`src/rtl/matmul_pkg.sv`:
```
// Shared state encoding and mode-bit positions for the matmul_ext engine.
package matmul_pkg;

  typedef enum logic [3:0] {
    IDLE, START, RD_C, WT_C, RD_A, WT_A, RD_B, WT_B, WR_C, DONE
  } state_e;

  localparam int unsigned MODE_ACCUM   = 0;
  localparam int unsigned MODE_SIGNED  = 1;
  localparam int unsigned MODE_TRANS_B = 2;

endpackage

```
`src/rtl/matmul_ext_mac.sv`:
```
// Extend-multiply-accumulate: acc + ext(a)*ext(b), wrapping at MEM_DW bits.
module matmul_mac #(
  parameter int unsigned PREC   = 16,
  parameter int unsigned MEM_DW = 32
) (
  input  logic              signed_i,
  input  logic [PREC-1:0]   a_i,
  input  logic [PREC-1:0]   b_i,
  input  logic [MEM_DW-1:0] acc_i,
  output logic [MEM_DW-1:0] sum_o
);

  logic [MEM_DW-1:0] a_ext, b_ext;

  // Low MEM_DW bits of the product are identical for signed and unsigned
  // once the operands are extended to full width.
  always_comb begin
    a_ext = {{(MEM_DW-PREC){signed_i & a_i[PREC-1]}}, a_i};
    b_ext = {{(MEM_DW-PREC){signed_i & b_i[PREC-1]}}, b_i};
    sum_o = acc_i + a_ext * b_ext;
  end

endmodule

```
`src/rtl/matmul_ext.sv`:
```
// Memory-mastering matrix multiply engine: C = A*B or C += A*B, with signed
// or unsigned operands and optional transposed-B addressing.
module matmul_ext
  import matmul_pkg::*;
#(
  parameter int unsigned MEM_AW   = 16,
  parameter int unsigned MEM_DW   = 32,
  parameter int unsigned DIM_BITS = 16,
  parameter int unsigned PREC     = 16
) (
  input  logic                clk,
  input  logic                rst,
  input  logic                sm_ena,
  input  logic                go,
  input  logic [2:0]          mode,
  input  logic [MEM_AW-1:0]   aBASE,
  input  logic [MEM_AW-1:0]   bBASE,
  input  logic [MEM_AW-1:0]   cBASE,
  input  logic [DIM_BITS-1:0] aSTRIDE,
  input  logic [DIM_BITS-1:0] bSTRIDE,
  input  logic [DIM_BITS-1:0] cSTRIDE,
  input  logic [DIM_BITS-1:0] aROWS,
  input  logic [DIM_BITS-1:0] aCOLS,
  input  logic [DIM_BITS-1:0] bCOLS,
  output logic                ret,
  output logic                busy,
  output logic                mem_req,
  output logic                mem_write,
  output logic [MEM_AW-1:0]   mem_addr,
  output logic [MEM_DW-1:0]   mem_wdata,
  input  logic                mem_rdata_vld,
  input  logic [MEM_DW-1:0]   mem_rdata
);

  state_e              state_q, state_d;
  logic                accum_q, accum_d, sgn_q, sgn_d;
  logic [DIM_BITS-1:0] arows_q, arows_d, acols_q, acols_d, bcols_q, bcols_d;
  logic [DIM_BITS-1:0] i_q, i_d, j_q, j_d, k_q, k_d;
  logic [MEM_AW-1:0]   astr_q, astr_d, cstr_q, cstr_d, bk_q, bk_d, bj_q, bj_d;
  logic [MEM_AW-1:0]   bbase_q, bbase_d, a_row_q, a_row_d, a_ptr_q, a_ptr_d;
  logic [MEM_AW-1:0]   b_col_q, b_col_d, b_ptr_q, b_ptr_d, c_row_q, c_row_d;
  logic [MEM_AW-1:0]   c_ptr_q, c_ptr_d;
  logic [MEM_DW-1:0]   acc_q, acc_d, hold_data_q, hold_data_d, rdata_eff, mac_sum;
  logic [PREC-1:0]     a_q, a_d;
  logic                hold_vld_q, hold_vld_d, vld_eff, wt_state;
  logic                last_i, last_j, last_k;

  assign wt_state  = (state_q == WT_C) || (state_q == WT_A) || (state_q == WT_B);
  assign vld_eff   = hold_vld_q | mem_rdata_vld;
  assign rdata_eff = hold_vld_q ? hold_data_q : mem_rdata;
  assign last_i    = (i_q == arows_q - DIM_BITS'(1));
  assign last_j    = (j_q == bcols_q - DIM_BITS'(1));
  assign last_k    = (k_q == acols_q - DIM_BITS'(1));

  matmul_mac #(.PREC(PREC), .MEM_DW(MEM_DW)) u_mac (
    .signed_i (sgn_q),
    .a_i      (a_q),
    .b_i      (rdata_eff[PREC-1:0]),
    .acc_i    (acc_q),
    .sum_o    (mac_sum)
  );

  always_ff @(posedge clk or posedge rst) begin
    if (rst) begin
      state_q <= IDLE;
      accum_q <= 1'b0;      sgn_q   <= 1'b0;
      arows_q <= '0;        acols_q <= '0;       bcols_q <= '0;
      i_q     <= '0;        j_q     <= '0;       k_q     <= '0;
      astr_q  <= '0;        cstr_q  <= '0;       bk_q    <= '0;       bj_q  <= '0;
      bbase_q <= '0;        a_row_q <= '0;       a_ptr_q <= '0;
      b_col_q <= '0;        b_ptr_q <= '0;       c_row_q <= '0;       c_ptr_q <= '0;
      acc_q   <= '0;        a_q     <= '0;
      hold_vld_q <= 1'b0;   hold_data_q <= '0;
    end else begin
      state_q <= state_d;
      accum_q <= accum_d;   sgn_q   <= sgn_d;
      arows_q <= arows_d;   acols_q <= acols_d;  bcols_q <= bcols_d;
      i_q     <= i_d;       j_q     <= j_d;      k_q     <= k_d;
      astr_q  <= astr_d;    cstr_q  <= cstr_d;   bk_q    <= bk_d;     bj_q  <= bj_d;
      bbase_q <= bbase_d;   a_row_q <= a_row_d;  a_ptr_q <= a_ptr_d;
      b_col_q <= b_col_d;   b_ptr_q <= b_ptr_d;  c_row_q <= c_row_d;  c_ptr_q <= c_ptr_d;
      acc_q   <= acc_d;     a_q     <= a_d;
      hold_vld_q <= hold_vld_d; hold_data_q <= hold_data_d;
    end
  end

  always_comb begin
    state_d = state_q;
    accum_d = accum_q;  sgn_d   = sgn_q;
    arows_d = arows_q;  acols_d = acols_q;  bcols_d = bcols_q;
    i_d     = i_q;      j_d     = j_q;      k_d     = k_q;
    astr_d  = astr_q;   cstr_d  = cstr_q;   bk_d    = bk_q;     bj_d = bj_q;
    bbase_d = bbase_q;  a_row_d = a_row_q;  a_ptr_d = a_ptr_q;
    b_col_d = b_col_q;  b_ptr_d = b_ptr_q;  c_row_d = c_row_q;  c_ptr_d = c_ptr_q;
    acc_d   = acc_q;    a_d     = a_q;
    hold_vld_d  = hold_vld_q;
    hold_data_d = hold_data_q;

    if (!sm_ena) begin
      // Park read data that lands during a stall; consumed once sm_ena returns.
      if (wt_state && mem_rdata_vld && !hold_vld_q) begin
        hold_vld_d  = 1'b1;
        hold_data_d = mem_rdata;
      end
    end else begin
      hold_vld_d = 1'b0;
      unique case (state_q)
        IDLE: if (go) begin
          accum_d = mode[MODE_ACCUM];
          sgn_d   = mode[MODE_SIGNED];
          arows_d = aROWS;  acols_d = aCOLS;  bcols_d = bCOLS;
          astr_d  = MEM_AW'(aSTRIDE);
          cstr_d  = MEM_AW'(cSTRIDE);
          bk_d    = mode[MODE_TRANS_B] ? MEM_AW'(1) : MEM_AW'(bSTRIDE);
          bj_d    = mode[MODE_TRANS_B] ? MEM_AW'(bSTRIDE) : MEM_AW'(1);
          bbase_d = bBASE;
          a_row_d = aBASE;  a_ptr_d = aBASE;
          b_col_d = bBASE;  b_ptr_d = bBASE;
          c_row_d = cBASE;  c_ptr_d = cBASE;
          i_d = '0;  j_d = '0;  k_d = '0;
          state_d = START;
        end
        START: begin
          if (arows_q == '0 || acols_q == '0 || bcols_q == '0) state_d = DONE;
          else if (accum_q) state_d = RD_C;
          else begin
            acc_d   = '0;
            state_d = RD_A;
          end
        end
        RD_C: state_d = WT_C;
        WT_C: if (vld_eff) begin
          acc_d   = rdata_eff;
          state_d = RD_A;
        end
        RD_A: state_d = WT_A;
        WT_A: if (vld_eff) begin
          a_d     = rdata_eff[PREC-1:0];
          state_d = RD_B;
        end
        RD_B: state_d = WT_B;
        WT_B: if (vld_eff) begin
          acc_d = mac_sum;
          if (last_k) state_d = WR_C;
          else begin
            k_d     = k_q + DIM_BITS'(1);
            a_ptr_d = a_ptr_q + MEM_AW'(1);
            b_ptr_d = b_ptr_q + bk_q;
            state_d = RD_A;
          end
        end
        WR_C: begin
          // Pointers for the next element are derived from the updated row/column bases.
          k_d = '0;
          if (last_j && last_i) state_d = DONE;
          else begin
            if (last_j) begin
              j_d     = '0;
              i_d     = i_q + DIM_BITS'(1);
              a_row_d = a_row_q + astr_q;
              c_row_d = c_row_q + cstr_q;
              c_ptr_d = c_row_d;
              b_col_d = bbase_q;
            end else begin
              j_d     = j_q + DIM_BITS'(1);
              c_ptr_d = c_ptr_q + MEM_AW'(1);
              b_col_d = b_col_q + bj_q;
            end
            a_ptr_d = a_row_d;
            b_ptr_d = b_col_d;
            if (accum_q) state_d = RD_C;
            else begin
              acc_d   = '0;
              state_d = RD_A;
            end
          end
        end
        DONE:    state_d = IDLE;
        default: state_d = IDLE;
      endcase
    end
  end

  assign busy      = (state_q != IDLE);
  assign ret       = sm_ena && (state_q == DONE);
  assign mem_req   = sm_ena && ((state_q == RD_C) || (state_q == RD_A) ||
                                (state_q == RD_B) || (state_q == WR_C));
  assign mem_write = sm_ena && (state_q == WR_C);
  assign mem_wdata = acc_q;

  always_comb begin
    mem_addr = '0;
    unique case (state_q)
      RD_C, WR_C: mem_addr = c_ptr_q;
      RD_A:       mem_addr = a_ptr_q;
      RD_B:       mem_addr = b_ptr_q;
      default:    mem_addr = '0;
    endcase
  end

endmodule

```
`config.mk`:
```
export PLATFORM = asap7
export DESIGN_NAME = matmul_ext
export DESIGN_NICKNAME = d
export VERILOG_FILES = /design/src/rtl/matmul_pkg.sv /design/src/rtl/matmul_ext_mac.sv /design/src/rtl/matmul_ext.sv
export SDC_FILE = /design/constraint.sdc
export NUM_CORES = 2
export LEC_CHECK = 0
export ABC_CLOCK_PERIOD_IN_PS = 3290
export BUFFER_PORTS_ARGS = -buffer_cell BUFx4_ASAP7_75t_R
export CORE_ASPECT_RATIO = 2
export CORE_UTILIZATION = 61
export CORNER = WC
export DETAILED_ROUTE_END_ITERATION = 7
export PLACE_DENSITY_LB_ADDON = 0.2
export SLEW_MARGIN = 20
export SYNTH_ARGS = -nofsm -noshare
export SYNTH_HDL_FRONTEND = slang
export SYNTH_SLANG_ARGS = --single-unit
export TNS_END_PERCENT = 30
```
`constraint.sdc`:
```
# times in ps, capacitances in fF
create_clock -name clk -period 3290 [get_ports clk]
set_input_delay 329 -clock clk [delete_from_list [all_inputs] [get_ports clk]]
set_output_delay 329 -clock clk [all_outputs]
set_load 0.5 [all_outputs]
```
* Word level (Yosys, flattened, before mapping)
Index checks and enable logic that the tools add are counted.
** Storage, ports and cells
- Bits in latches :: 0
- Memories kept :: 0
- Output and inout port bits :: 52
- Input bits :: 184
- RAM bits :: 0
- Word-level logic and storage cells :: 147
- Memory bits (read-only) :: 0
- Register bits after elaboration :: 359
** Operators by class
- Eq/ne operators :: 20
- Shifts and indexed selects :: 0
- Divide/modulo/power cells :: 0
- $lt $le $gt $ge :: 0
- Add/sub/neg operators :: 13
- Reduce and logical (&&, ||, !) cells :: 33
- $mul :: 1
- Muxes and demuxes :: 52
- Bitwise operators :: 4
** Operators with widths (count)
- 16-bit two-way mux :: 24
- 32-bit two-way mux :: 6
- 16-bit one-hot mux with 2 select lines :: 6
- 16-bit one-hot mux with 3 select lines :: 4
- 32-bit one-hot mux with 4 select lines :: 1
- 16-bit by 1-bit adder with 16-bit output, second input constant :: 5
- 16-bit adder :: 4
- 16-bit == test :: 3
- 16-bit zero test :: 3
- 16-bit by 1-bit subtractor with 16-bit output, second input constant :: 3
- 4-bit one-hot mux with 9 select lines :: 1
- 32-bit adder :: 1
- 17-bit by 17-bit multiplier with 32-bit output :: 1
- 4-bit two-way mux :: 7
- 4-bit by 3-bit == test with 1-bit output, second input constant :: 4
- 2-bit inequality test, second input constant :: 8
- 5-bit AND reduction :: 3
- 6-bit AND reduction :: 2
- 4-bit by 2-bit == test with 1-bit output, second input constant :: 2
- 4-bit == test, second input constant :: 2
- 4-bit nonzero test :: 2
- 1-bit logical OR :: 7
- 1-bit logical AND :: 6
- 3-bit AND reduction :: 2
- 13 further kinds :: 16

* Longest topological paths before layout
- Depth in word-level cells :: 7
- Mapped depth :: 31
- Depth with buffers taken out :: 28

* Hierarchy
From an unflattened synthesis, not the netlist that was laid out.
** Second synthesis, totals
- Cell total of the unflattened synthesis :: 4147
- Area, all modules :: 532.272 µm²
** By module, submodules not included
- matmul_ext :: cells an instance 2567, sequential area each 136.090 µm², area each 361.599 µm², instances 1
- matmul_mac :: cells an instance 1580, sequential area each 0.000 µm², area each 170.673 µm², instances 1

* Worst setup path before layout
No wires, ideal clock.
- Path kind :: register to register
- Start :: register hold_vld_q
- End :: register acc_q[31] (netlist: mem_wdata[31])
- Library setup time :: 34.1 ps
- Setup slack :: 1561.6 ps
- Data arrival time :: 1694.3 ps
- Period minus slack after synthesis :: 1728.4 ps
- Cell stages (with the launch flop) :: 32
- Data required time :: 3255.9 ps
- Cell sequence :: DFFASRHQNx1 > INVx1 > BUFx2 > BUFx2 > BUFx2 > NOR2x1 > AO21x1 > BUFx2 > BUFx2 > NOR2x1 > FAx1 > INVx1 > FAx1 > INVx1 > FAx1 > INVx1 > FAx1 > INVx1 > FAx1 > INVx1 > FAx1 > OAI22x1 > AO32x1 > AOI21x1 > OA211x2 > OA211x2 > OR4x1 > AO31x2 > OA21x2 > XNOR2x2 > AO32x1 > OA21x2
** On the way
- Cells in the longest elaborated chain, start to end :: 6
- Elaborated cells on any way between the ends :: 11
** Ends and longest elaborated chain
- start, declared :: RTL line matmul_ext.sv:45 : logic hold_vld_q, hold_vld_d, vld_eff, wt_state;
- start signal, assigned :: RTL line matmul_ext.sv:83 : hold_vld_q <= hold_vld_d; hold_data_q <= hold_data_d;
- 32-bit two-way mux :: RTL line matmul_ext.sv:50 : assign rdata_eff = hold_vld_q ? hold_data_q : mem_rdata;
- 1-bit bitwise AND :: RTL line matmul_ext_mac.sv:19 : b_ext = {{(MEM_DW-PREC){signed_i & b_i[PREC-1]}}, b_i};
- 17-bit by 17-bit multiplier with 32-bit output :: RTL line matmul_ext_mac.sv:20 : sum_o = acc_i + a_ext * b_ext;
- 32-bit adder :: RTL line matmul_ext_mac.sv:20
- 32-bit two-way mux :: RTL line matmul_ext.sv:142 : WT_B: if (vld_eff) begin
- 32-bit one-hot mux with 4 select lines :: RTL line matmul_ext.sv:107 : unique case (state_q)
- end signal, assigned :: RTL line matmul_ext.sv:72 : acc_q <= '0; a_q <= '0;
- end signal, assigned :: RTL line matmul_ext.sv:82 : acc_q <= acc_d; a_q <= a_d;
- end, declared :: RTL line matmul_ext.sv:43 : logic [MEM_DW-1:0] acc_q, acc_d, hold_data_q, hold_data_d, rdata_eff, mac_sum;
Several ways; a longest one is shown, not always the timed one. The select of a mux whose other input is x is not followed.
A chain may end at the register's enable or synchronous reset.

* Worst setup path after layout
- Start :: register hold_vld_q
- End :: register acc_q[30] (netlist: mem_wdata[30])
Same word-level chain as after synthesis.

==> results.md <==
* Outcome: finished clean
* Die area at 939 um2
* Inst Count DP at 4581
* DRC viols at 0
* WP data arrival at 1920 ps
* RSZ-0062 raised after global routing: no
* Unique masters post-synth at 44
* Fillers at 4347
* Max Cap Viol at 0
* Most common cell after layout, fill and taps aside: INVx1
* ANT nets after route at 0
* Number of synthesized register bits at 359
* First-pass GRT wire length at 18000 um
* Mapped Area at 497 um2
* Post-Route WL at 11800 um
* Register area share after synthesis at 27.4%
* Worst Setup SP: hold_vld_q
* Reg-to-reg startpoint: hold_vld_q
* Layout area overhead at 9.56%
* Critical Path RT at 3397 ps
* CTS Sinks at approximately 360
* Synthesis Warnings at 1
* Synthesized instance count at 3849
* Area occupied by multi-input gates at 317 um2
* Chip height at approximately 42 um
* Site row count at 149
* Relative slew slack at 24.4%
* Sequential Area at 136 um2
* IO buf count at 235
* DP Wirelength at 9340 um
* Final std cells w/o fill at 4624
* CTS resizes at 0
* Setup_tns at 0 ps
* Clock Latency Late Sink at roughly 140 ps
* CTS tree: done
* Wire length per cell at 2.54 um
* Hold-fix buffers at CTS at 0
* Core Area at 810 um2
* Period utilisation layout at approximately 55%
* Crit path time final at 1813 ps
* Placer Congestion at 0.653
* Hold EP: a_row_q[3]
* Avg Synthesized Cell Area at 0.129 um2
* Layout net count at 4791
* Commonest non-fill, non-tap cells in the layout: 625 x INVx1, 359 x DFFASRHQNx1, 359 x TIEHIx1, 294 x FAx1, 263 x OA21x2
* # IOs at 236
* Top cell by count, worst path: FAx1
* Ys flop type: DFFASRHQNx1
* Final Hold Viols at 0
* Worst-path clk slew at 26 ps
* Postcts setup bufs at 0
* H-tree lvl count at 1
* Reg2Reg Capture Point: mem_wdata[30]
* Root Buffer: BUFx8
* Area share of the largest cell type after synthesis at 27.4%
* Die width at 22.2 um
* M4 WL post-DR at 1240 um
* Worst-margin pin slew at 242 ps
* Hold depth at 1
* Worst-path maximum fanout at 26
* 1st-iter DRT viols at slightly above 800
* Largest area contributor in the netlist: DFFASRHQNx1
* Setup crit start kind: flop
* WL M2 at 3160 um
* Effective utilization at floorplan at 61.3%
* Setup crit end kind: flop
* Worst setup margin at 1477 ps
* Worst Hold Class: flop to flop
* TritonCTS Buffers at 20
* R2R cell count at 29
* GRT overflow at 0
* Final Setup Violations at 0
* M3 Wirelength at 6840 um
* DRT Pass-1 Iters at 4
* Pre-CTS setup slack at 1466 ps
* Largest net degree at the start of global routing at between 80 and 90
* CP max stage delay at 151 ps
* Clk buf depth at 3
* Share of cells above drive strength 1 at 34.2%
* Maximum clock rate at roughly 550 MHz
* Antenna cells at 0
* Global Route Usage Sum at 15.2%
* Share of flip-flops with an asynchronous set or reset at 100%
* R2R setup slack at 1477 ps
* Via density at 7.58
* Vias in the first global route at 33354
* Final Max Tran Viols at 0
* Worst min-delay path startpoint: a_row_q[3]
* WS Path Type: flop to flop
* CP max stage cell: FAx1
* Synth area leaders: DFFASRHQNx1 27%, FAx1 12%, XNOR2x2 7.3%
* Worst Skew at 16.7 ps
* Vias post-DR at around 35000
[worst max-delay path: cells and delay by family (launching register included)]
kind / cells / cell delay (ps)
DFF: 1 / 117
adders and majority gates: 8 / 613
and+or+nand+nor: 3 / 170
buffers and inverters: 6 / 350
xor gates and xnor gates: 3 / 141
AOI/OAI and AO/OA: 9 / 381
[layout make-up]
class                      count  area share (%)
tie                          359            2.89
clock inverter                10           0.316
clock buffer                  25            1.27
multi-input combinational   2636            58.2
inverter                     627            5.05
timing repair buffer         310            5.68
tap                          298            1.60
sequential                   359            25.0
[worst max-delay path by stage]
stage	to	slack (ps)	cells past startpoint
after global routing	mem_wdata[30]	1430	29
after detailed placement	mem_wdata[30]	1466	28
after floorplan	a_ptr_q[0]	1205	1
final	mem_wdata[30]	1477	29
after CTS	mem_wdata[30]	1489	29
after global placement	mem_wdata[30]	1502	26
[cells by family after synthesis]
kind of cell | Yosys count | share of synthesized area (%)
AO/OA/AOI/OAI | 779 | 17.2
XOR/XNOR | 388 | 12.5
adder cells (fa/ha/maj) | 385 | 14.5
buffers and inverters | 853 | 8.85
flip-flops | 359 | 27.4
other | 1 | 0.00881
AND/OR/NAND/NOR | 1084 | 19.6
[stage by stage]
stage	hold WS (ps)	utilization, %	instance area (um2)
final	83.0	67.1	544
after global placement	82.4	65.9	534
after global routing	85.8	67.1	544
after detailed placement	83.3	65.9	534
after CTS	82.8	67.0	543
after floorplan	79.8	-	512
[synth_stat cells, drive strengths merged (26+ instances only)]
library cell    n
INV           627
DFFASRHQN     359
FA            294
OA21          263
NOR2          252
XNOR2         229
BUF           226
AO21          212
NAND2         212
OR2           171
XOR2          159
OR3           132
AND2          125
AND3          110
MAJ            91
OAI21          89
OA211          54
AOI21          40
AO221          29
OR4            27
AO32           26
[per-layer routing]
layer | vias up | part of all wire (%) | global-route usage, %
M2 | 20233 | 27 | 29.3
M1 | 12270 | - | -
M3 | 2236 | 58 | 36.5
M4 | 291 | 11 | 2.76
M6 | 0 | 0 | 0
M7 | - | 0 | 0
M5 | 0 | 4.4 | 4.35
Power is not shown: default switching activity piles up to over one toggle a cycle in this logic, so the estimate is an artifact.
